**src/rtl/pam_tx_gen_if.sv**
```systemverilog
// Symbol stream interface: external data input and the PAM level output, both ready/valid.
interface pam_tx_gen_if #(
    parameter int unsigned BITS_PER_SYM = 2,
    parameter int unsigned VOLT_W       = 8
);
    logic [BITS_PER_SYM-1:0] ext_data;
    logic                    ext_valid;
    logic                    ext_ready;
    logic [BITS_PER_SYM-1:0] sym_out;
    logic signed [VOLT_W-1:0] level_out;
    logic                    out_valid;
    logic                    out_ready;

    // Generator side
    modport master (
        input  ext_data, ext_valid, out_ready,
        output ext_ready, sym_out, level_out, out_valid
    );

    // Producer of external data / consumer of symbols
    modport slave (
        output ext_data, ext_valid, out_ready,
        input  ext_ready, sym_out, level_out, out_valid
    );
endinterface

```
**src/rtl/pam_tx_gen.sv**
```systemverilog
// PAM-M transmit source: PRBS7/15/31 or external bits, Gray coding, signed level mapping,
// error injection and an accepted-symbol counter behind a ready/valid output.
module pam_tx_gen #(
    parameter int unsigned BITS_PER_SYM = 2,
    parameter int unsigned VOLT_W       = 8,
    parameter int unsigned LEVEL_STEP   = 32,
    parameter logic [30:0] SEED         = 31'h7FFFFFFF,
    parameter int unsigned CNT_W        = 32
) (
    input  logic             clk,
    input  logic             reset_n,
    input  logic             en,
    input  logic [1:0]       mode,
    input  logic             seed_load,
    input  logic [30:0]      seed_val,
    input  logic             err_inject,
    output logic [CNT_W-1:0] sym_count,
    pam_tx_gen_if.master     bus
);

    localparam int unsigned M = 1 << BITS_PER_SYM;

    typedef enum logic [0:0] {StIdle, StRun} state_e;

    state_e                   state_q, state_d;
    logic [30:0]              lfsr_q, lfsr_d, lfsr_step;
    logic [1:0]               mode_q;
    logic                     err_pending_q;
    logic [BITS_PER_SYM-1:0]  sym_q;
    logic signed [VOLT_W-1:0] level_q, level_d;
    logic                     valid_q;
    logic [CNT_W-1:0]         count_q;

    logic                     run, space, gen, accept, flip, fb;
    logic [BITS_PER_SYM-1:0]  prbs_bits, raw, gray, gray_err;
    int                       lvl_full;

    // Active-length mask; mode 3 keeps the full register (LFSR is idle there)
    function automatic logic [30:0] len_mask(input logic [1:0] m);
        case (m)
            2'd0:    return 31'h0000007F;
            2'd1:    return 31'h00007FFF;
            default: return 31'h7FFFFFFF;
        endcase
    endfunction

    // Mask to the active length; an all-zero seed would lock the LFSR, so force it to 1
    function automatic logic [30:0] fix_seed(input logic [30:0] v, input logic [1:0] m);
        logic [30:0] x;
        x = v & len_mask(m);
        return (x == 31'd0) ? 31'd1 : x;
    endfunction

    function automatic logic lfsr_fb(input logic [30:0] s, input logic [1:0] m);
        case (m)
            2'd0:    return s[6] ^ s[5];
            2'd1:    return s[14] ^ s[13];
            default: return s[30] ^ s[27];
        endcase
    endfunction

    // FSM state register
    always_ff @(posedge clk or negedge reset_n) begin
        if (!reset_n) state_q <= StIdle;
        else          state_q <= state_d;
    end

    // FSM next state: en alone moves between idle and run
    always_comb begin
        state_d = state_q;
        unique case (state_q)
            StIdle: if (en)  state_d = StRun;
            StRun:  if (!en) state_d = StIdle;
            default:         state_d = StIdle;
        endcase
    end

    // FSM outputs: a new symbol is made only in run with a free output slot
    always_comb begin
        run           = (state_q == StRun);
        space         = !valid_q || bus.out_ready;
        gen           = run && space && ((mode != 2'd3) || bus.ext_valid);
        accept        = valid_q && bus.out_ready;
        bus.ext_ready = run && (mode == 2'd3) && space;
    end

    // Step the LFSR BITS_PER_SYM times; the first bit out becomes the symbol MSB
    always_comb begin
        lfsr_step = lfsr_q;
        prbs_bits = '0;
        fb        = 1'b0;
        for (int i = 0; i < BITS_PER_SYM; i++) begin
            fb                           = lfsr_fb(lfsr_step, mode);
            prbs_bits[BITS_PER_SYM-1-i] = fb;
            lfsr_step                    = {lfsr_step[29:0], fb} & len_mask(mode);
        end
    end

    // LFSR next state: explicit load beats mode-change reload beats a step
    always_comb begin
        lfsr_d = lfsr_q;
        if (seed_load)                    lfsr_d = fix_seed(seed_val, mode);
        else if (mode != mode_q)          lfsr_d = fix_seed(SEED, mode);
        else if (gen && (mode != 2'd3))   lfsr_d = lfsr_step;
    end

    // Gray code, optional LSB flip, then signed level at full width before truncation
    always_comb begin
        raw         = (mode == 2'd3) ? bus.ext_data : prbs_bits;
        gray        = raw ^ (raw >> 1);
        flip        = err_pending_q || err_inject;
        gray_err    = gray;
        gray_err[0] = gray[0] ^ flip;
        lvl_full    = (2 * int'(gray_err) - (int'(M) - 1)) * int'(LEVEL_STEP);
        level_d     = lvl_full[VOLT_W-1:0];
    end

    // LFSR, mode tracker and pending-error flag
    always_ff @(posedge clk or negedge reset_n) begin
        if (!reset_n) begin
            lfsr_q        <= SEED;
            mode_q        <= 2'd0;
            err_pending_q <= 1'b0;
        end else begin
            lfsr_q <= lfsr_d;
            mode_q <= mode;
            if (gen)             err_pending_q <= 1'b0;
            else if (err_inject) err_pending_q <= 1'b1;
        end
    end

    // Output register and accepted-symbol counter; data holds while stalled or drained
    always_ff @(posedge clk or negedge reset_n) begin
        if (!reset_n) begin
            sym_q   <= '0;
            level_q <= '0;
            valid_q <= 1'b0;
            count_q <= '0;
        end else begin
            if (gen) begin
                sym_q   <= gray_err;
                level_q <= level_d;
                valid_q <= 1'b1;
            end else if (accept) begin
                valid_q <= 1'b0;
            end
            if (accept) count_q <= count_q + CNT_W'(1);
        end
    end

    assign bus.sym_out   = sym_q;
    assign bus.level_out = level_q;
    assign bus.out_valid = valid_q;
    assign sym_count     = count_q;

endmodule

```
**src/flat_wrapper.sv**
```systemverilog
// flat-port wrapper written by rule: the top's interface ports become plain ports
module pam_tx_gen_flat 
#(
    parameter int unsigned BITS_PER_SYM = 2,
    parameter int unsigned VOLT_W       = 8,
    parameter int unsigned LEVEL_STEP   = 32,
    parameter logic [30:0] SEED         = 31'h7FFFFFFF,
    parameter int unsigned CNT_W        = 32
)
  (clk, reset_n, en, mode, seed_load, seed_val, err_inject, sym_count, bus_ext_data, bus_ext_valid, bus_out_ready, bus_ext_ready, bus_sym_out, bus_level_out, bus_out_valid);
  pam_tx_gen_if #(.BITS_PER_SYM(BITS_PER_SYM), .VOLT_W(VOLT_W)) bus_i ();
  input  logic clk;
  input  logic reset_n;
  input  logic en;
  input  logic [1:0] mode;
  input  logic seed_load;
  input  logic [30:0] seed_val;
  input  logic err_inject;
  output logic [CNT_W-1:0] sym_count;
  input wire logic [$bits(bus_i.ext_data)-1:0] bus_ext_data;
  input wire logic [$bits(bus_i.ext_valid)-1:0] bus_ext_valid;
  input wire logic [$bits(bus_i.out_ready)-1:0] bus_out_ready;
  output wire logic [$bits(bus_i.ext_ready)-1:0] bus_ext_ready;
  output wire logic [$bits(bus_i.sym_out)-1:0] bus_sym_out;
  output wire logic [$bits(bus_i.level_out)-1:0] bus_level_out;
  output wire logic [$bits(bus_i.out_valid)-1:0] bus_out_valid;
  assign bus_i.ext_data = bus_ext_data;
  assign bus_i.ext_valid = bus_ext_valid;
  assign bus_i.out_ready = bus_out_ready;
  assign bus_ext_ready = bus_i.ext_ready;
  assign bus_sym_out = bus_i.sym_out;
  assign bus_level_out = bus_i.level_out;
  assign bus_out_valid = bus_i.out_valid;
  pam_tx_gen #(.BITS_PER_SYM(BITS_PER_SYM), .VOLT_W(VOLT_W), .LEVEL_STEP(LEVEL_STEP), .SEED(SEED), .CNT_W(CNT_W)) u_core (.clk(clk), .reset_n(reset_n), .en(en), .mode(mode), .seed_load(seed_load), .seed_val(seed_val), .err_inject(err_inject), .sym_count(sym_count), .bus(bus_i));
endmodule
```
**config.mk**
```make
export PLATFORM = ihp-sg13g2
export DESIGN_NAME = pam_tx_gen_flat
export DESIGN_NICKNAME = d
export VERILOG_FILES = /design/src/rtl/pam_tx_gen_if.sv /design/src/rtl/pam_tx_gen.sv /design/src/flat_wrapper.sv
export SDC_FILE = /design/constraint.sdc
export NUM_CORES = 1
export LEC_CHECK = 0
export BUFFER_PORTS_ARGS = -buffer_cell sg13g2_buf_2
export CAP_MARGIN = 20
export CORE_ASPECT_RATIO = 0.7
export CORE_MARGIN = 20
export CORE_UTILIZATION = 30
export DETAILED_ROUTE_END_ITERATION = 8
export PLACE_DENSITY_LB_ADDON = 0.05
export SYNTH_ARGS = -nofsm -noshare
export SYNTH_HDL_FRONTEND = slang
export SYNTH_SLANG_ARGS = --single-unit
```
**constraint.sdc**
```tcl
create_clock -name clk -period 2.1 [get_ports clk]
set_clock_uncertainty 0.2 [all_clocks]
set_input_delay 0.315 -clock clk [delete_from_list [all_inputs] [get_ports clk]]
set_output_delay 0.315 -clock clk [all_outputs]
set_load 0.1 [all_outputs]
```
**ihp-sg13g2_excerpts/config.mk**
```make
# Some lines of ihp-sg13g2/config.mk
# A value set with ?= is a default, which the design's own settings replace.
export DONT_USE_CELLS += \
sg13g2_lgcp_1 \
sg13g2_sighold \
sg13g2_slgcp_1 \
sg13g2_dfrbp_2
export CORE_MARGIN ?= 17.5
export PLACE_DENSITY ?= 0.65
export MIN_ROUTING_LAYER    ?= Metal2
export MAX_ROUTING_LAYER    ?= Metal5
```
**ihp-sg13g2_excerpts/tech.lef**
```lef
# Some lines of ihp-sg13g2/lef/sg13g2_tech.lef
LAYER Metal1
  TYPE ROUTING ;
  DIRECTION HORIZONTAL ;
  PITCH 0.42 ;
  WIDTH 0.16 ;
END Metal1
LAYER Metal2
  TYPE ROUTING ;
  DIRECTION VERTICAL ;
  PITCH 0.48 ;
  WIDTH 0.20 ;
END Metal2
LAYER Metal3
  TYPE ROUTING ;
  DIRECTION HORIZONTAL ;
  PITCH 0.42 ;
  WIDTH 0.20 ;
END Metal3
LAYER Metal4
  TYPE ROUTING ;
  DIRECTION VERTICAL ;
  PITCH 0.48 ;
  WIDTH 0.20 ;
END Metal4
LAYER Metal5
  TYPE ROUTING ;
  DIRECTION HORIZONTAL ;
  PITCH 0.42 ;
  WIDTH 0.20 ;
END Metal5
# Some lines of ihp-sg13g2/lef/sg13g2_stdcell.lef
SITE CoreSite
  CLASS CORE ;
  SIZE 0.48 BY 3.78 ;
END CoreSite
```
**ihp-sg13g2_excerpts/setRC.tcl**
```tcl
# Some lines of ihp-sg13g2/setRC.tcl
# kohm/um and pF/um, for estimates until the routed wires are extracted.
set_layer_rc -layer Metal2 -resistance 2.53519E-03 -capacitance 1.69121E-04
set_layer_rc -layer Metal3 -resistance 1.54329E-03 -capacitance 1.82832E-04
set_layer_rc -layer Metal4 -resistance 6.31424E-04 -capacitance 1.66454E-04
set_layer_rc -layer Metal5 -resistance 6.84051E-04 -capacitance 8.57431E-05
set_wire_rc -signal -resistance 2.07259E-03 -capacitance 1.73072E-04
set_wire_rc -clock -resistance 2.48603E-03 -capacitance 1.44812E-04
```
**ihp-sg13g2_excerpts/cells.lib**
```liberty
/* Parts of the Liberty data used for synthesis and timing (excerpt, values as in the source).
   Cells: for some kinds of gate, the type with the most instances after synthesis of the first run.
   Some cells of the worst setup path after synthesis of the first run are included. Delay tables
   are given for some arcs of that path, cut to the rows and columns near its slews and loads. Other
   cells, attributes and tables are omitted. */
/* ihp-sg13g2/lib/sg13g2_stdcell_typ_1p20V_25C.lib */
library (sg13g2_stdcell_typ_1p20V_25C) {
  delay_model : table_lookup;
  capacitive_load_unit (1,pf);
  leakage_power_unit : "1pW";
  time_unit : "1ns";
  voltage_unit : "1V";
  nom_temperature : 25;
  nom_voltage : 1.2;
  operating_conditions (sg13g2_stdcell_typ_1p20V_25C) {
    process : 1;
    temperature : 25;
    voltage : 1.2;
  }
  lu_table_template (TIMING_DELAY_7x7ds1) {
    variable_1 : input_net_transition;
    variable_2 : total_output_net_capacitance;
  }
  cell (sg13g2_and4_2) {
    area : 16.3296;
    pin (X) {
      direction : "output";
      function : "(A*B*C*D)";
      timing () {
        related_pin : "D";
        timing_sense : positive_unate;
        timing_type : combinational;
        cell_rise (TIMING_DELAY_7x7ds1) {
          index_1 ("0.0186, 0.0966, 0.174, 0.3294, 0.6408, 1.263");
          index_2 ("0.001, 0.0468, 0.078");
          values ( \
            "0.16799, 0.266941, 0.314442", \
            "0.1966, 0.295924, 0.343739", \
            "0.218312, 0.318436, 0.366087", \
            "0.252832, 0.35552, 0.403629", \
            "0.306838, 0.415002, 0.4644", \
            "0.383453, 0.502926, 0.553567" \
          );
        }
      }
    }
    pin (A) {
      direction : "input";
      capacitance : 0.00237367;
    }
    pin (B) {
      direction : "input";
      capacitance : 0.00249258;
    }
    pin (C) {
      direction : "input";
      capacitance : 0.00249039;
    }
    pin (D) {
      direction : "input";
      capacitance : 0.0024971;
    }
  }
  cell (sg13g2_dfrbpq_1) {
    area : 48.9888;
    cell_leakage_power : 510.516;
    pin (Q) {
      direction : "output";
      function : "IQ";
      timing () {
        related_pin : "CLK";
        timing_sense : non_unate;
        timing_type : rising_edge;
        cell_rise (TIMING_DELAY_7x7ds1) {
          index_1 ("0.0186, 0.0966, 0.174");
          index_2 ("0.0648, 0.108, 0.18");
          values ( \
            "0.336742, 0.456284, 0.655461", \
            "0.374646, 0.494267, 0.693571", \
            "0.400172, 0.519756, 0.718981" \
          );
        }
      }
    }
    pin (CLK) {
      direction : "input";
      capacitance : 0.00276968;
    }
    pin (D) {
      direction : "input";
      capacitance : 0.00141962;
    }
    pin (RESET_B) {
      direction : "input";
      capacitance : 0.00508666;
    }
    ff (IQ,IQN) {
      clear : "RESET_B'";
      clocked_on : "CLK";
      next_state : "D";
    }
  }
  cell (sg13g2_inv_1) {
    area : 5.4432;
    cell_leakage_power : 63.0032;
    pin (Y) {
      direction : "output";
      function : "!(A)";
    }
    pin (A) {
      direction : "input";
      capacitance : 0.00286745;
    }
  }
  cell (sg13g2_nand4_1) {
    area : 10.8864;
    pin (Y) {
      direction : "output";
      function : "!(A*B*C*D)";
      timing () {
        related_pin : "B";
        timing_sense : negative_unate;
        timing_type : combinational;
        cell_fall (TIMING_DELAY_7x7ds1) {
          index_1 ("0.0186, 0.0966");
          index_2 ("0.001, 0.0234");
          values ( \
            "0.0712232, 0.249198", \
            "0.0971045, 0.281225" \
          );
        }
      }
    }
    pin (A) {
      direction : "input";
      capacitance : 0.00287103;
    }
    pin (B) {
      direction : "input";
      capacitance : 0.00301034;
    }
    pin (C) {
      direction : "input";
      capacitance : 0.00302907;
    }
    pin (D) {
      direction : "input";
      capacitance : 0.00299934;
    }
  }
  cell (sg13g2_nor3_1) {
    area : 9.072;
    pin (Y) {
      direction : "output";
      function : "!(A+B+C)";
      timing () {
        related_pin : "B";
        timing_sense : negative_unate;
        timing_type : combinational;
        cell_rise (TIMING_DELAY_7x7ds1) {
          index_1 ("0.174, 0.3294, 0.6408");
          index_2 ("0.001, 0.0234");
          values ( \
            "0.112423, 0.325133", \
            "0.133441, 0.375226", \
            "0.161297, 0.45986" \
          );
        }
      }
    }
    pin (A) {
      direction : "input";
      capacitance : 0.00301098;
    }
    pin (B) {
      direction : "input";
      capacitance : 0.00302226;
    }
    pin (C) {
      direction : "input";
      capacitance : 0.00289876;
    }
  }
  cell (sg13g2_o21ai_1) {
    area : 9.072;
    cell_leakage_power : 126.64;
    pin (Y) {
      direction : "output";
      function : "!((A1+A2)*B1)";
    }
    pin (A1) {
      direction : "input";
      capacitance : 0.00337155;
    }
    pin (A2) {
      direction : "input";
      capacitance : 0.0033406;
    }
    pin (B1) {
      direction : "input";
      capacitance : 0.00320963;
    }
  }
}
```
Cells and area after synthesis of the first run, for the excerpt's cell types
Cells by type
  dfrbpq_1: count 72, area 3527.2 um^2
  inv_1: count 63, area 342.9 um^2
  o21ai_1: count 37, area 335.7 um^2
  nand4_1: count 9, area 98.0 um^2
  nor3_1: count 6, area 54.4 um^2
  and4_2: count 2, area 32.7 um^2
  types not in the excerpt (21): count 203, area 2147.0 um^2
  all cells: count 392, area 6537.9 um^2

Cell delays on the worst setup path before layout of the first run
OpenSTA, ideal clock, no wires.
Start of the path
  kind: reg2reg
  clock arrival at the launching flip-flop: 0.0000 ns
Arcs
  dfrbpq_1: pins CLK to Q, edge in and out rise to rise, input slew 0.0000 ns, load 0.1119 pF, arc delay 0.4580 ns, arrival at the output 0.4580 ns
  and4_2: pins D to X, edge in and out rise to rise, input slew 0.4579 ns, load 0.0171 pF, arc delay 0.3120 ns, arrival at the output 0.7700 ns
  and4_2: pins D to X, edge in and out rise to rise, input slew 0.0815 ns, load 0.0150 pF, arc delay 0.2213 ns, arrival at the output 0.9913 ns
  nand4_1: pins B to Y, edge in and out rise to fall, input slew 0.0784 ns, load 0.0195 pF, arc delay 0.2416 ns, arrival at the output 1.2329 ns
  nor3_1: pins B to Y, edge in and out fall to rise, input slew 0.2517 ns, load 0.0052 pF, arc delay 0.1657 ns, arrival at the output 1.3986 ns
  xor2_1: pins B to X, edge in and out rise to rise, input slew 0.1303 ns, load 0.0014 pF, arc delay 0.1178 ns, arrival at the output 1.5164 ns
At the end point
  arrival: 1.5164 ns
  required time: 1.7638 ns
  setup slack: 0.2473 ns

==> results of run 1 <==
-- final timing paths --
kind	start	to	slack (ps)	depth (start not counted)
worst max-delay path	bus_out_ready	u_core.sym_count[31]$_DFFE_PN0P_	200	7
worst min-delay path	seed_val[5]	u_core.lfsr_q[5]$_DFFE_PN1P_	20	3
worst max register to register	u_core.sym_count[18]$_DFFE_PN0P_	u_core.sym_count[31]$_DFFE_PN0P_	410	5
worst min register to register	u_core.sym_count[31]$_DFFE_PN0P_	u_core.sym_count[31]$_DFFE_PN0P_	80	1
max in group asynchronous	reset_n	u_core.lfsr_q[18]$_DFFE_PN1P_	1090	3
min in group asynchronous	reset_n	u_core.sym_count[14]$_DFFE_PN0P_	60	1
-- sequential cells by signal, indices dropped and copies added, names as in the netlist --
name	count
u_core.sym_count	32
u_core.bus.sym_out	2
u_core.run	1
u_core.mode_q	2
u_core.bus.out_valid	1
u_core.lfsr_q	31
u_core.bus.level_out	2
u_core.err_pending_q	1
-- layout make-up --
| cell class | count | area [sq um] |
|---|---|---|
| clock inverter | 8 | 43.5 |
| timing repair buffer | 120 | 1050 |
| inverter | 63 | 343 |
| fill | 1297 | 12400 |
| sequential | 72 | 3530 |
| clock buffer | 17 | 749 |
| multi-input combinational | 231 | 2480 |
| tie | 5 | 36.3 |
-- metrics by stage --
stage               cells  total power [mW]  area (sq um)
global route          516              4.46          8230
finish                516              4.31          8230
floorplan             396              2.52          6570
global placement      487              2.70          7380
detailed placement    487              2.70          7380
CTS                   515              4.35          8220
-- critical path, cell delays in order --
cell and delay, ps:
dlygate4sd3_1 350, buf_2 90, and4_2 220, and4_2 240, nand4_1 320, nor3_1 200, xor2_1 140
-- cells in the final DEF, fill, tap and decap left out, types with 7 or more instances in the layout --
cell type | Yosys | layout
a21oi_1 | 26 | 26
a22oi_1 | 32 | 32
buf_1 | 25 | 35
buf_16 | 0 | 16
buf_2 | 0 | 81
dfrbpq_1 | 72 | 72
inv_1 | 63 | 71
nand2_1 | 16 | 16
nand2b_1 | 7 | 7
nand3_1 | 13 | 13
nand4_1 | 9 | 9
nor2_1 | 11 | 11
o21ai_1 | 37 | 37
xnor2_1 | 26 | 26
xor2_1 | 18 | 18
-- per-layer routing --
metal | share of wire [%] | vias up
Metal4 | 0.20 | 0
Metal5 | 0 | -
Metal2 | 46 | 1345
Metal3 | 53 | 12
Metal1 | - | 1610
-- kinds of logic (layout without fill, tap and decap cells) --
family	Yosys count	in the layout	synth area share (%)
muxes	4	4	1.42
AOI/OAI and AO/OA	97	97	14.4
and+or+nand+nor	86	86	12.3
DFF	72	72	54.0
buffers and inverters	88	208	8.02
other	1	5	0.111
xor gates and xnor gates	44	44	9.77
-- power by group through the flow --
stage                     logic, mW  registers (mW)  clock network (mW)
after detailed placement      0.606            2.09                   0
after global placement        0.607            2.09                   0
after floorplan               0.216            2.30                   0
after CTS                     0.612            2.08                1.66
after global routing          0.649            2.09                1.72
final                         0.605            2.07                1.63
-- repair_timing --
item / CTS / global route
hold endpoints to repair: 3 / 1
hold buffers: 3 / 1
gates resized for setup: 0 / 0
endpoints found under the setup margin: 0 / 0
==> flow_summary.ini, run 1 <==
[place]
place_congestion = 0.524
portBuffers = 80
dp_hpwl_um = 11400
place_ws_ps = 271

[floorplan]
coreArea_sq_um = 20600
die_y_um = 164
pin_count = 86
fp-row-count = 31
die-area_sq_um = 35400
die_w_um = 216
taps = 0
start_util_pct = 31.7

[timing]
hold_viol_final = 0
whs_ps = 24.7
setup_viol = 0
drv_fanout = 1
setup_tns_ps = 0
period_needed_ps = 1900
worst_slack_ps = 196
slew_headroom_pct = 84.5
fmax_mhz = 525
finalMaxSlewViolations = 0
tightestPinTransition_ps = 389
grt_setup_unrepaired = false
period_share_pct = 90.6

[flow_run]
cap_violations = 0

[grt]
overflow = 0
grt-busiest-layer = Metal2
grt_pass1_vias = 3363
grt_max_degree = 17
grtUsagemetal4_pct = 0
antenna_found_initial = 0
grt_use_total_pct = 5.60
metal2_usage_pct = 11.8
grt_pass1_wl_um = 22200
grt_util_metal3_pct = 10.7

[yosys]
netlist_area_sq_um = 6540
synth_top_cell_area_share_pct = 54.0
yosysTopAreaCell = dfrbpq_1
synth_cell_type_count = 27
avgSynthCellArea_sq_um = 16.7
synth_common_cells = dfrbpq_1, inv_1, o21ai_1
syn_inst = 392
ys.flop_type = dfrbpq_1
synth_seq_area_share_pct = 54.0
yosys_warnings = 1
yosysMostFrequentCell = dfrbpq_1
ys_ff_latch = 72
synthTopCellsByArea = dfrbpq_1, xnor2_1, a22oi_1

[min_path]
hp-class = in -> reg

[setup_path]
crit_type = in -> reg
path_max_fanout = 6
start_kind = input pin
arrival_ps = 1870
cp-end-kind = register
crit_required_ps = 2070

[layout]
fin_util_pct = 39.9
num-nets-final = 552
antennaDiodeCount = 0
syn_to_final_growth_pct = 25.9
drive_above_1_share_pct = 19.6

[cts]
clock-sinks = 72
post-cts-setup-buffer-count = 0
path_clk_slew_ps = 30
clk_latency_ps = 300
clock_path_buffers = 2
cts_root_buffer = buf_8
cts_buffers = 17
cts_tree = done
cts_max_level = 4

[power]
p_leak_nw = 824
p_per_area_nw_per_um2 = 523
peakVddDrop_mv = 5.19
swShare_pct = 23.2
power_frac_seq_pct = 48.1
pwr-share-comb_pct = 14.1
clkPwrFrac_pct = 37.8
switchingPower_mw = 0.997
intPower_mw = 3.31

[route]
vias = 2967
wl_metal4_um = 29
initialDrtViolationCount = 102
wl_metal2_um = 6590
wl_metal3_um = 7580
drt_first_pass_iters = 4
routed_wl_um = 14200
routed_via_density = 5.75
routedWlPerCell_um = 27.5
ant_nets = 0
drc_errors = 0

[run_status]
failed_checks = fanout limit
status = finished, violations left
Power figures use the tool's default switching activity.
==> run 2: changes to the inputs <==
==> constraint.sdc (replaced) <==
create_clock -name clk -period 2.45 [get_ports clk]
set_clock_uncertainty 0.2 [all_clocks]
set_input_delay 0.3675 -clock clk [delete_from_list [all_inputs] [get_ports clk]]
set_output_delay 0.3675 -clock clk [all_outputs]
set_load 0.1 [all_outputs]
==> flow_summary.ini, run 2 (synthesized netlist as in run 1, its figures left out) <==
[place]
place_ws_ps = 510
place_congestion = 0.516
dp_hpwl_um = 11500
portBuffers = 80

[cts]
clock_path_buffers = 2
clk_latency_ps = 300
ctsHoldBuffers = 2
cts_tree = done
cts_max_level = 4
post-cts-setup-buffer-count = 0
cts_root_buffer = buf_8
cts_buffers = 17
clock-sinks = 72
ctsResizeCount = 0
path_clk_slew_ps = 30

[layout]
drive_above_1_share_pct = 19.5
syn_to_final_growth_pct = 25.4
largest_register_ffs = 32
antennaDiodeCount = 0
num-nets-final = 550
layout_commonest_cell = buf_2
most-common-layout-cells = buf_2, dfrbpq_1, inv_1, o21ai_1, buf_1

[grt]
grt_max_degree = 17
grt_use_total_pct = 5.73
grt_pass1_wl_um = 22500
overflow = 0
grt_util_metal3_pct = 10.7
grtUsagemetal4_pct = 0
antenna_found_initial = 0
grt-busiest-layer = Metal2
grt_pass1_vias = 3322
metal2_usage_pct = 12.4

[route]
routed_via_density = 5.66
routed_wl_um = 14500
vias = 2910
ant_nets = 0
routedWlPerCell_um = 28.1
drt_first_pass_iters = 4
drc_errors = 0
initialDrtViolationCount = 63

[power]
swShare_pct = 23.1
clkPwrFrac_pct = 37.8
peakVddDrop_mv = 3.83
power_frac_seq_pct = 48.2
pwr-share-comb_pct = 14.0
p_per_area_nw_per_um2 = 450
switchingPower_mw = 0.853
intPower_mw = 2.83
p_leak_nw = 824

[timing]
drv_fanout = 1
worst_slack_ps = 615
period_needed_ps = 1830
setup_tns_ps = 0
period_share_pct = 74.9
grt_setup_unrepaired = false
fmax_mhz = 545
setup_viol = 0
hold_viol_final = 0
tightestPinTransition_ps = 377
finalMaxSlewViolations = 0
slew_headroom_pct = 85.0

[floorplan]
pin_count = 86
die_y_um = 164
die_w_um = 216
fp-row-count = 31
coreArea_sq_um = 20600
taps = 0
die-area_sq_um = 35400
start_util_pct = 31.7

[flow_run]
cap_violations = 0

[setup_path]
crit_type = in -> reg
cp-end-kind = register
start_kind = input pin
arrival_ps = 1800
path_max_fanout = 8
crit_required_ps = 2410

[min_path]
hp-class = in -> reg

[run_status]
status = finished, violations left
failed_checks = fanout limit
run 2: cell type report:
| cell class | instances | area [sq um] |
|---|---|---|
| flip-flops and latches | 72 | 3530 |
| fillers | 1307 | 12400 |
| clock buffers | 17 | 749 |
| repair buffers | 118 | 1020 |
| inverters | 63 | 343 |
| clock inverters | 8 | 43.5 |
| tie cells | 5 | 36.3 |
| multi-input cells | 231 | 2480 |
run 2: metrics by stage:
step | utilization, % | instances | hold slack, ps | power [mW] | instance area (sq um)
6_report | 39.7 | 514 | 70.8 | 3.69 | 8200
5_1_grt | 39.7 | 514 | 52.7 | 3.81 | 8200
4_1_cts | 39.7 | 514 | 46.8 | 3.73 | 8200
3_5_place_dp | 35.7 | 487 | 72.5 | 2.31 | 7370
3_3_place_gp | 35.7 | 487 | 72.5 | 2.31 | 7370
2_1_floorplan | - | 396 | 63.9 | 2.16 | 6570
run 2: power by group through the flow:
stage	clock [mW]	sequential (mW)	combinational [mW]
after floorplan	0	1.97	0.186
after global placement	0	1.79	0.520
after detailed placement	0	1.79	0.521
after CTS	1.42	1.78	0.524
after global routing	1.47	1.79	0.557
final	1.39	1.78	0.518
run 2: routing by layer:
| metal | share of wire [%] | vias to the layer above | wire length [um] |
|---|---|---|---|
| Metal5 | 0 | - | 0 |
| Metal4 | 0.62 | 0 | 89 |
| Metal1 | - | 1607 | - |
| Metal3 | 52 | 11 | 7470 |
| Metal2 | 48 | 1292 | 6890 |
run 2: path summary, 6_finish.rpt:
check                                                  from                               end  slack (ps)  cells past startpoint
min in group asynchronous                           reset_n   u_core.sym_count[9]$_DFFE_PN0P_         110                      1
min                                           bus_out_ready   u_core.sym_count[0]$_DFFE_PN0P_          70                      3
max in group asynchronous                           reset_n   u_core.sym_count[0]$_DFFE_PN0P_        1390                      3
max reg2reg                u_core.bus.out_valid$_DFFE_PN0P_  u_core.sym_count[21]$_DFFE_PN0P_         720                      5
min reg2reg                u_core.sym_count[27]$_DFFE_PN0P_  u_core.sym_count[27]$_DFFE_PN0P_          80                      1
max                                                 mode[0]     u_core.lfsr_q[15]$_DFFE_PN1P_         620                      8
run 2: critical path, stage by stage:
cell,delay (ps)
dlygate4sd3_1,360
buf_2,110
xor2_1,120
nor3_1,210
buf_1,210
buf_1,210
o21ai_1,110
a22oi_1,100
